--- config.mk ---
export PLATFORM = asap7
export DESIGN_NAME = serial_adder_ctrl_flat
export DESIGN_NICKNAME = d
export VERILOG_FILES = /design/src/rtl/serial_adder_ctrl_if.sv /design/src/rtl/serial_adder_ctrl.sv /design/src/flat_wrapper.sv
export SDC_FILE = /design/constraint.sdc
export NUM_CORES = 1
export LEC_CHECK = 0
export BUFFER_PORTS_ARGS = -buffer_cell BUFx4_ASAP7_75t_R
export CAP_MARGIN = 20
export CORE_MARGIN = 1.5
export CORE_UTILIZATION = 40
export CORNER = TC
export DETAILED_ROUTE_END_ITERATION = 8
export HOLD_SLACK_MARGIN = 15.0
export PLACE_DENSITY = 0.63
export REMOVE_ABC_BUFFERS = 1
export SKIP_CTS_REPAIR_TIMING = 1
export SYNTH_ARGS = -nofsm -noshare
export SYNTH_HDL_FRONTEND = slang
export SYNTH_SLANG_ARGS = --single-unit
--- constraint.sdc ---
# times in ps, capacitances in fF
create_clock -name clk -period 380 [get_ports clk]
set_input_delay 38 -clock clk [delete_from_list [all_inputs] [get_ports clk]]
set_output_delay 38 -clock clk [all_outputs]
set_load 0.5 [all_outputs]
--- src/rtl/serial_adder_ctrl_if.sv ---
// ============================================================================
// serial_adder_ctrl_if : start/busy/done handshake and operand/result bundle
// Revision : 1.0 (SERIAL_ADDER_SUB_EN adds the sub select)
// ============================================================================
`default_nettype none

interface serial_adder_ctrl_if #(
    parameter int WIDTH = 8
);
    logic             start;
    logic [WIDTH-1:0] a;
    logic [WIDTH-1:0] b;
    logic             cin;
`ifdef SERIAL_ADDER_SUB_EN
    logic             sub;
`endif
    logic             busy;
    logic             done;
    logic [WIDTH-1:0] sum;
    logic             cout;

`ifdef SERIAL_ADDER_SUB_EN
    modport master (output start, a, b, cin, sub, input busy, done, sum, cout);
    modport slave  (input start, a, b, cin, sub, output busy, done, sum, cout);
`else
    modport master (output start, a, b, cin, input busy, done, sum, cout);
    modport slave  (input start, a, b, cin, output busy, done, sum, cout);
`endif
endinterface

`default_nettype wire

--- src/rtl/serial_adder_ctrl.sv ---
// ============================================================================
// serial_adder_ctrl : bit-serial adder, one FA cell walked LSB-first over WIDTH
// Revision : 1.0 (SERIAL_ADDER_SUB_EN enables a - b via the sub select)
// ============================================================================
`default_nettype none

module FA (
    input  wire  i1,
    input  wire  i2,
    input  wire  i3,
    output logic sum,
    output logic carry
);
    assign sum   = i1 ^ i2 ^ i3;
    assign carry = (i1 & i2) | (i3 & (i1 ^ i2));
endmodule

module serial_adder_ctrl #(
    parameter int WIDTH = 8
) (
    input wire                 clk,
    input wire                 rst_n,
    serial_adder_ctrl_if.slave bus
);
    localparam int               CNT_W    = (WIDTH > 1) ? $clog2(WIDTH) : 1;
    localparam logic [CNT_W-1:0] CNT_LAST = CNT_W'(WIDTH - 1);

    localparam logic [1:0] S_IDLE = 2'd0;
    localparam logic [1:0] S_RUN  = 2'd1;
    localparam logic [1:0] S_DONE = 2'd2;

    logic [1:0]       state_q, state_d;
    logic [WIDTH-1:0] a_q, a_d;
    logic [WIDTH-1:0] b_q, b_d;
    logic [WIDTH-1:0] sum_q, sum_d;
    logic             carry_q, carry_d;
    logic [CNT_W-1:0] cnt_q, cnt_d;

    logic             fa_sum;
    logic             fa_carry;
    logic [WIDTH-1:0] sum_shifted;
    logic [WIDTH-1:0] load_b;
    logic             load_carry;
    logic             busy;
    logic             done;

    // Subtraction is a + ~b + 1, so only the loaded B and carry change.
`ifdef SERIAL_ADDER_SUB_EN
    assign load_b     = bus.sub ? ~bus.b : bus.b;
    assign load_carry = bus.sub | bus.cin;
`else
    assign load_b     = bus.b;
    assign load_carry = bus.cin;
`endif

    FA u_fa (
        .i1    (a_q[0]),
        .i2    (b_q[0]),
        .i3    (carry_q),
        .sum   (fa_sum),
        .carry (fa_carry)
    );

    generate
        if (WIDTH == 1) begin : g_sum_w1
            assign sum_shifted = fa_sum;
        end else begin : g_sum_wn
            assign sum_shifted = {fa_sum, sum_q[WIDTH-1:1]};
        end
    endgenerate

    always_ff @(posedge clk or negedge rst_n) begin
        if (!rst_n) begin
            state_q <= S_IDLE;
        end else begin
            state_q <= state_d;
        end
    end

    always_comb begin
        state_d = state_q;
        case (state_q)
            S_IDLE:  if (bus.start) state_d = S_RUN;
            S_RUN:   if (cnt_q == CNT_LAST) state_d = S_DONE;
            S_DONE:  state_d = S_IDLE;
            default: state_d = S_IDLE;
        endcase
    end

    always_comb begin
        busy = 1'b0;
        done = 1'b0;
        case (state_q)
            S_RUN:   busy = 1'b1;
            S_DONE:  done = 1'b1;
            default: ;
        endcase
    end

    // The carry register doubles as cout: it holds the final carry after RUN.
    always_comb begin
        a_d     = a_q;
        b_d     = b_q;
        sum_d   = sum_q;
        carry_d = carry_q;
        cnt_d   = cnt_q;
        if (state_q == S_IDLE && bus.start) begin
            a_d     = bus.a;
            b_d     = load_b;
            sum_d   = '0;
            carry_d = load_carry;
            cnt_d   = '0;
        end else if (state_q == S_RUN) begin
            a_d     = a_q >> 1;
            b_d     = b_q >> 1;
            sum_d   = sum_shifted;
            carry_d = fa_carry;
            cnt_d   = cnt_q + CNT_W'(1);
        end
    end

    always_ff @(posedge clk or negedge rst_n) begin
        if (!rst_n) begin
            a_q     <= '0;
            b_q     <= '0;
            sum_q   <= '0;
            carry_q <= 1'b0;
            cnt_q   <= '0;
        end else begin
            a_q     <= a_d;
            b_q     <= b_d;
            sum_q   <= sum_d;
            carry_q <= carry_d;
            cnt_q   <= cnt_d;
        end
    end

    assign bus.busy = busy;
    assign bus.done = done;
    assign bus.sum  = sum_q;
    assign bus.cout = carry_q;

endmodule

`default_nettype wire

--- src/flat_wrapper.sv ---
// flat-port wrapper written by rule: the top's interface ports become plain ports
module serial_adder_ctrl_flat 
#(
    parameter int WIDTH = 8
)
  (clk, rst_n, bus_start, bus_a, bus_b, bus_cin, bus_busy, bus_done, bus_sum, bus_cout);
  serial_adder_ctrl_if #(.WIDTH(WIDTH)) bus_i ();
  input wire clk;
  input wire rst_n;
  input wire logic [$bits(bus_i.start)-1:0] bus_start;
  input wire logic [$bits(bus_i.a)-1:0] bus_a;
  input wire logic [$bits(bus_i.b)-1:0] bus_b;
  input wire logic [$bits(bus_i.cin)-1:0] bus_cin;
  output wire logic [$bits(bus_i.busy)-1:0] bus_busy;
  output wire logic [$bits(bus_i.done)-1:0] bus_done;
  output wire logic [$bits(bus_i.sum)-1:0] bus_sum;
  output wire logic [$bits(bus_i.cout)-1:0] bus_cout;
  assign bus_i.start = bus_start;
  assign bus_i.a = bus_a;
  assign bus_i.b = bus_b;
  assign bus_i.cin = bus_cin;
  assign bus_busy = bus_i.busy;
  assign bus_done = bus_i.done;
  assign bus_sum = bus_i.sum;
  assign bus_cout = bus_i.cout;
  serial_adder_ctrl #(.WIDTH(WIDTH)) u_core (.clk(clk), .rst_n(rst_n), .bus(bus_i));
endmodule
==> metrics, run 1 <==
CP required roughly 340 ps; Multi-input gate area roughly 8.7 um^2; DRT antenna net count 0; max-slew violations 0; grt ovf 0; clock sink count 30; distinct cell type count after synthesis 26; status complete, no violations; worst-case clock buffer depth 2; commonest cells after routing, fill and taps aside BUFx4 (30), DFFASRHQNx1 (30), TIEHIx1 (30), INVx1 (29), AO22x1 (26); pwr/cell area ~14000 mW/mm^2; worst-path fanout max 12; via count 1674; vias in the first global route 1544; via density per instance 6.37; # fillers roughly 280; syn_area_per_cell around 0.15 um^2; NumNets Final approximately 230; RSZ-0062 raised after global routing false; Design Power between 0.0003 and 0.0004 W; Flop pwr share between 30% and 40%; Non-Filler Instances ~260; H-Tree Depth 2; largest net degree at the start of global routing 31; # port buffers 30; Clk pin slew, worst setup/hold paths 29 ps; CP Launch Point u_core.state_q[1]$_DFFE_PN0P_; Detailed Place HPWL ~320 um; cell internal pwr ~0.00026 W; Chip Height roughly 10 um; drt total wl ~450 um; drt drc 0; DIE WIDTH approximately 10 um; share of layout cells above drive strength 1 between 20 and 30%; Net Sw Frac between 30% and 40%; register bit total from synthesis 30; Post-Synthesis Cells around 150; crit path capture type output port; sequential share of the synthesized area between 50% and 60%; Clock Power Share about 17%; worst hold path class in2reg; number of DRC markers in iteration 0 52; P_leak between 15 and 20 nW; critical path type reg2out; final worst-path cycle share between 80 and 90%; placed insts between 200 and 300; Cell Area, Synth between 20 and 25 um^2; r2r startpoint u_core.state_q[1]$_DFFE_PN0P_; Max Clock Skew roughly 3.9 ps; io pins 31; Critical Path AT 291 ps; first-pass detailed-route iteration total 2; CTS tree done; warnings from Yosys 1; HP Start bus_start; wire per inst approximately 1.7 um; fmax ~3 GHz; Max-Cap Viols 0; CTS buffer count 5; Slew HR 54.0%; minimum clock period after layout ~330 ps; global-route wire length before repair ~740 um; Final TNS setup 0 ps; die area 110 um^2; combinational share of power between 40% and 50%; Initial Util around 41%; Final Hold Viols 0; Core ar. roughly 54 um^2; GPL Wtd Cong a little under 0.5; setup violators final 0; register area 11.4 um^2; switching power approximately 0.00014 W; row count 27; CP startpoint kind flip-flop; maximum vdd drop 0.00286 V; worst-skew pair later-pin latency 50 ps; worst slew pin tran between 100 and 150 ps; Tot GR Track Use under 10%; Synth-to-Final Area Change 28.4%; Reg2Reg Setup Slack between 100 and 150 ps; # diodes 0; root buffer cell BUFx2
[power by group through the flow]
stage	Combinational, W	Clock (W)	Sequential, W
after floorplan	0.000124	0	0.000161
after global placement	0.000170	0	0.000159
after detailed placement	0.000173	0	0.000160
after CTS	0.000173	0.0000677	0.000157
after global routing	0.000182	0.0000706	0.000160
final	0.000173	0.0000671	0.000157
[cell usage after synthesis]
master | instances | area (um^2)
AO22x1 | 26 | 3.41
OA21x2 | 3 | 0.306
NAND2x2 | 1 | 0.146
AND3x1 | 2 | 0.175
AO21x1 | 10 | 0.875
NOR2x1 | 1 | 0.0875
INVx6 | 1 | 0.117
OR3x1 | 1 | 0.0875
TIEHIx1 | 1 | 0.0437
OAI21x1 | 1 | 0.117
OAI22x1 | 7 | 1.02
INVx2 | 1 | 0.0583
OR4x1 | 1 | 0.102
DFFASRHQNx1 | 30 | 11.4
INVx3 | 2 | 0.146
INVx1 | 29 | 1.27
BUFx2 | 6 | 0.437
AO22x2 | 1 | 0.146
AO221x1 | 1 | 0.146
BUFx3 | 1 | 0.0875
FAx1 | 1 | 0.204
NAND2x1 | 1 | 0.0875
BUFx6f | 1 | 0.146
AO21x2 | 7 | 0.714
AND2x2 | 2 | 0.175
AO32x1 | 8 | 0.933
[worst max-delay path, stage by stage, from the launching register on]
cell	delay, ps
DFFASRHQNx1	120
NAND2x2	68
INVx6	19
BUFx4	30
[metrics by stage]
step	cell area, um^2	setup WS [ps]	hold slack, ps	utilization (%)
final	28.8	51.2	27.1	53.0
after global routing	28.8	40.0	24.2	53.0
after CTS	28.6	51.3	-4.71	52.7
after detailed placement	27.8	111	55.4	51.2
after global placement	27.8	116	55.1	51.2
after floorplan	23.0	111	16.8	-
[registers in the layout, summed over array words and instances, names as in the netlist]
register and count:
u_core.b_q 8, u_core.state_q 2, u_core.bus.sum 8, u_core.a_q 8
u_core.bus.cout 1, u_core.cnt_q 3
[cell families after synthesis]
logic type	Yosys count	synth area share (%)
other	1	0.195
and+or+nand+nor	9	3.84
buffers and inverters	41	10.1
adders and majority gates	1	0.911
DFF	30	50.7
AOI/OAI and AO/OA	64	34.2
[path summary, 6_finish.rpt]
kind,to,depth (start not counted)
worst max register to register,u_core.b_q[1]$_DFFE_PN0P_,4
max in group asynchronous,u_core.a_q[0]$_DFFE_PN0P_,3
min in group asynchronous,u_core.bus.sum[0]$_DFFE_PN0P_,3
worst min register to register,u_core.cnt_q[2]$_DFFE_PN0P_,1
worst min-delay path,u_core.cnt_q[2]$_DFFE_PN0P_,3
worst max-delay path,bus_busy,3
[layout make-up]
type / count / area share, %
clock buffer: 8 / 2.84
inverter: 33 / 5.52
multi-input combinational: 74 / 30.3
sequential: 30 / 39.5
tap: 54 / 5.47
tie: 30 / 4.56
timing repair buffer: 34 / 11.8
[layer usage]
metal | wire [um] | GRT usage, %
M6 | 0 | 0
M3 | 220 | 9.96
M7 | 0 | 0
M2 | 168 | 11.1
M4 | 45 | 2.41
M5 | 17 | 2.27
Note: power is estimated with default switching activity, not from simulation.
==> run 2: changes to the inputs <==
--- a/config.mk
+++ b/config.mk
@@ -7,6 +7,7 @@
 export LEC_CHECK = 0
 export BUFFER_PORTS_ARGS = -buffer_cell BUFx4_ASAP7_75t_R
 export CAP_MARGIN = 20
+export CORE_ASPECT_RATIO = 0.75
 export CORE_MARGIN = 1.5
 export CORE_UTILIZATION = 40
 export CORNER = TC
==> run 2 against run 1 <==
Effect of this change: sequential cell count is the same; combinational power is essentially flat; wire length is 3.3% higher; worst hold slack worse by 1.0 ps; sequential share of layout area up 0.12 points; clock power hardly changed; die area grew 0.43%; final area decreased by 0.30%; register-to-register slack improved by 17 ps; global-route usage about the same; critical endpoint unchanged; largest cell class unchanged.
==> metrics, run 2 (synthesis results as in run 1) <==
design area approximately 29 um^2; CTS tree done; commonest cells after routing, fill and taps aside BUFx4 (30), DFFASRHQNx1 (30), TIEHIx1 (30), INVx1 (29), AO22x1 (26); Critical Path AT ~270 ps; Tot GR Track Use 5.25%; vias in the first global route between 1.5k and 2k; maximum vdd drop roughly 0.0043 V; # diodes 0; top sig layer M5; CP required about 340 ps; CTS buffer count 5; cell internal pwr between 0.0002 and 0.0003 W; via density per instance ~6.5; Reg2Reg Depth 4; Slew HR about 63%; CP max stage cell DFFASRHQNx1; Design Power 0.000399 W; RSZ-0062 raised after global routing false; worst slew pin tran 118 ps; drt drc 0; minimum clock period after layout a little over 300 ps; largest net degree at the start of global routing 31; DIE WIDTH between 10 and 15 um; worst-case clock buffer depth 2; Net Sw Frac a little over a third; register area 11.4 um^2; Final Hold Viols 0; placed cell area 27.6 um^2; M4 wire length about 45 um; P_leak approximately 19 nW; Multi-input gate area approximately 8.7 um^2; Synth-to-Final Area Change 28.0%; Core ar. 53.3 um^2; number of DRC markers in iteration 0 51; max-slew violations 0; M2 wire length about 180 um; share of layout cells above drive strength 1 around 30%; clock sink count 30; CP startpoint kind flip-flop; final worst-path cycle share 82.1%; final core occ ~54%; first-pass detailed-route iteration total 3; row count 23; switching power 0.000143 W; GPL Wtd Cong 0.499; root buffer cell BUFx2; status complete, no violations; pwr/cell area approximately 14000 mW/mm^2; worst-skew pair later-pin latency approximately 50 ps; CP cell instances NAND2x2 -> INVx6 -> BUFx4; crit path capture type output port; NumNets Final ~230; Max Clock Skew around 4.5 ps; critical path type reg2out; drt total wl around 470 um; DRT antenna net count 0; Final TNS setup 0 ps; via count roughly 1.7k; global-route wire length before repair 743 um; CP peak stage delay 110 ps; Flop pwr share between 30% and 40%; setup violators final 0; die area 110 um^2; H-Tree Depth 2; Max-Cap Viols 0; combinational share of power approximately 44%; Chip Height about 9.5 um; worst hold path class in2async; io pins 31; Detailed Place HPWL roughly 330 um; grt ovf 0; Clock Power Share ~17%; routed wl M3 219 um; wire per inst 1.82 um; Clk pin slew, worst setup/hold paths between 20 and 30 ps; fmax between 3 and 4 GHz; worst-path fanout max 15; Initial Util around 42%; # fillers between 200 and 300; # port buffers 30
-- run 2: cell types whose count changed in the layout (fill, tap and decap cells not counted), sizes merged --
cell	previous run	this run
BUF	42	44
-- run 2: final timing paths --
check	from	to	slack (ps)
max	u_core.state_q[1]$_DFFE_PN0P_	bus_busy	68
max in group asynchronous	rst_n	u_core.bus.sum[0]$_DFFE_PN0P_	270
min in group clk	bus_start	u_core.cnt_q[2]$_DFFE_PN0P_	28
min	rst_n	u_core.bus.sum[5]$_DFFE_PN0P_	26
max reg2reg	u_core.state_q[1]$_DFFE_PN0P_	u_core.b_q[0]$_DFFE_PN0P_	127
min reg2reg	u_core.cnt_q[2]$_DFFE_PN0P_	u_core.cnt_q[2]$_DFFE_PN0P_	64
-- run 2: worst max-delay path, delay by kind of cell, from the launching register on --
family | cells | cell delay [ps]
flops | 1 | 110
simple gates | 1 | 62
buf+inv | 2 | 48
-- run 2: cell type report --
cell class	count	area share (%)
flip-flops and latches	30	39.6
repair buffers	36	12.3
well taps	46	4.67
clock buffers	8	2.85
multi-input cells	74	30.4
inverters	33	5.54
tie cells	30	4.57
-- run 2: power by group through the flow --
stage	Combinational, W	Sequential, W	Clock, W
global placement	0.000172	0.000158	0
CTS	0.000175	0.000156	0.0000679
finish	0.000176	0.000156	0.0000671
global route	0.000186	0.000158	0.0000703
detailed placement	0.000174	0.000159	0
floorplan	0.000124	0.000161	0
-- run 2: metal layers --
| layer | global-route usage [%] | vias to the layer above |
|---|---|---|
| M1 | - | 612 |
| M3 | 9.72 | 105 |
| M2 | 11.9 | 938 |
| M5 | 2.07 | 0 |
| M4 | 2.05 | 26 |
| M7 | 0 | - |
| M6 | 0 | 0 |
-- run 2: metrics by stage --
stage	worst slack [ps]	cells	hold WS (ps)
finish	68.2	257	26.1
CTS	69.7	253	-4.66
floorplan	111	167	16.8
global route	59.1	257	25.4
detailed placement	131	245	55.1
global placement	134	245	55.2
==> run 3: changes to the inputs <==
==> constraint.sdc (replaced) <==
# times in ps, capacitances in fF
create_clock -name clk -period 300 [get_ports clk]
set_input_delay 30 -clock clk [delete_from_list [all_inputs] [get_ports clk]]
set_output_delay 30 -clock clk [all_outputs]
set_load 0.5 [all_outputs]
==> run 3 against run 2 <==
Effect of this change: via count shrank 2.0%; highest routed layer unchanged; wire length shrank 4.1%; sequential share of layout area down 0.36 points; final area is 0.91% higher; worst hold slack worse by 6.7 ps; clock power is 29% higher; core utilization is 0.49 points higher; critical path type unchanged; sequential power grew 24%; critical path depth rose by 1.
==> metrics, run 3 (synthesis results as in run 1) <==
status complete, no violations; global-route wire length before repair 727 um; routed wl M3 218 um; wire per inst about 1.7 um; number of DRC markers in iteration 0 42; M2 wire length roughly 160 um; Non-Filler Instances 259; Max Clock Skew between 4 and 5 ps; Final Hold Viols 0; max-slew violations 0; final worst-path cycle share 87.9%; Initial Util between 40% and 50%; register area 11.4 um^2; maximum vdd drop ~0.005 V; CP required 270 ps; io pins 31; Detailed Place HPWL 318 um; Reg2Reg Setup Slack between 80 and 90 ps; drt drc 0; CTS tree done; Synth-to-Final Area Change 29.2%; Design Power ~0.0005 W; # fillers between 200 and 300; NumNets Final 233; CP startpoint kind flip-flop; Max-Cap Viols 0; via count ~1.6k; share of layout cells above drive strength 1 30.0%; top sig layer M5; # diodes 0; grt ovf 0; setup violators final 0; crit path capture type output port; die area about 110 um^2; P_leak 19.3 nW; worst slew pin tran about 130 ps; worst-skew pair later-pin latency approximately 51 ps; fmax 3.79 GHz; pwr/cell area roughly 18000 mW/mm^2; HP Start bus_start; worst hold path class in2reg; Chip Height 9.48 um; via density per instance between 6 and 7; root buffer cell BUFx2; CP cell instances INVx3 -> NAND2x2 -> INVx6 -> BUFx4; minimum clock period after layout between 200 and 300 ps; CP max stage cell DFFASRHQNx1; placed insts roughly 250; Core ar. between 50 and 60 um^2; Clk pin slew, worst setup/hold paths around 30 ps; CTS buffer count 5; DRT antenna net count 0; critical path type reg2out; Slew HR between 50% and 60%; M4 wire length 38 um; DIE WIDTH ~12 um; commonest cells after routing, fill and taps aside BUFx4 (30), DFFASRHQNx1 (30), TIEHIx1 (30), INVx1 (29), AO22x1 (26); Multi-input gate area 8.73 um^2; row count 23; r2r startpoint u_core.state_q[1]$_DFFE_PN0P_; RSZ-0062 raised after global routing false; vias in the first global route 1509; largest net degree at the start of global routing 31; design area between 20 and 30 um^2; worst-case clock buffer depth 2; H-Tree Depth 2; first-pass detailed-route iteration total 3; clock sink count 30; CP peak stage delay around 71 ps; placed cell area around 28 um^2; CP Launch Point u_core.state_q[0]$_DFFE_PN0P_; drt total wl roughly 450 um; GPL Wtd Cong ~0.54; Tot GR Track Use under 10%; worst-path fanout max 12; Place WS ~54 ps; # port buffers 30; worst setup margin roughly 36 ps; Critical Path AT ~230 ps
run 3: changes by cell type in the layout (fill, tap and decap cells not counted):
cell,change
BUFx3,+2
INVx4,+1
BUFx2,-2
BUFx6f,+1
run 3: stage by stage:
step | hold slack [ps] | utilization (%) | setup TNS (ps)
after floorplan | 8.84 | - | 0
after global placement | 46.8 | 51.7 | 0
after detailed placement | 47.3 | 51.7 | 0
after CTS | -14.4 | 53.3 | -4.98
after global routing | 17.1 | 54.3 | 0
final | 19.4 | 54.3 | 0
run 3: final cells by class:
class | count | share of cell area, %
clock buffer | 7 | 2.57
clock inverter | 1 | 0.302
inverter | 33 | 5.49
multi-input combinational | 74 | 30.2
sequential | 30 | 39.3
tap | 46 | 4.63
tie | 30 | 4.53
timing repair buffer | 38 | 13.0
run 3: path summary, 6_finish.rpt:
check	endpoint	cells after the start
worst max-delay path	bus_busy	4
worst min-delay path	u_core.cnt_q[2]$_DFFE_PN0P_	3
worst max register to register	u_core.cnt_q[2]$_DFFE_PN0P_	6
max in group asynchronous	u_core.b_q[3]$_DFFE_PN0P_	3
min in group asynchronous	u_core.a_q[3]$_DFFE_PN0P_	3
worst min register to register	u_core.cnt_q[2]$_DFFE_PN0P_	1
run 3: critical path: cells and delay by family, from the launching register on:
| family | cells | cell delay [ps] |
|---|---|---|
| and+or+nand+nor | 1 | 40 |
| buffers and inverters | 3 | 70 |
| DFF | 1 | 71 |
run 3: where the power goes:
group | internal [W] | switching (W) | leakage (nW)
sequential | 0.000163 | 0.0000306 | 4.73
clock | 0.0000435 | 0.0000429 | 0.989
combinational | 0.000120 | 0.000110 | 13.5
run 3: per-layer routing:
| layer | GRT usage [%] | up-vias |
|---|---|---|
| M1 | - | 616 |
| M3 | 9.74 | 90 |
| M5 | 2.18 | 0 |
| M4 | 2.26 | 24 |
| M2 | 10.8 | 918 |
| M7 | 0 | - |
| M6 | 0 | 0 |
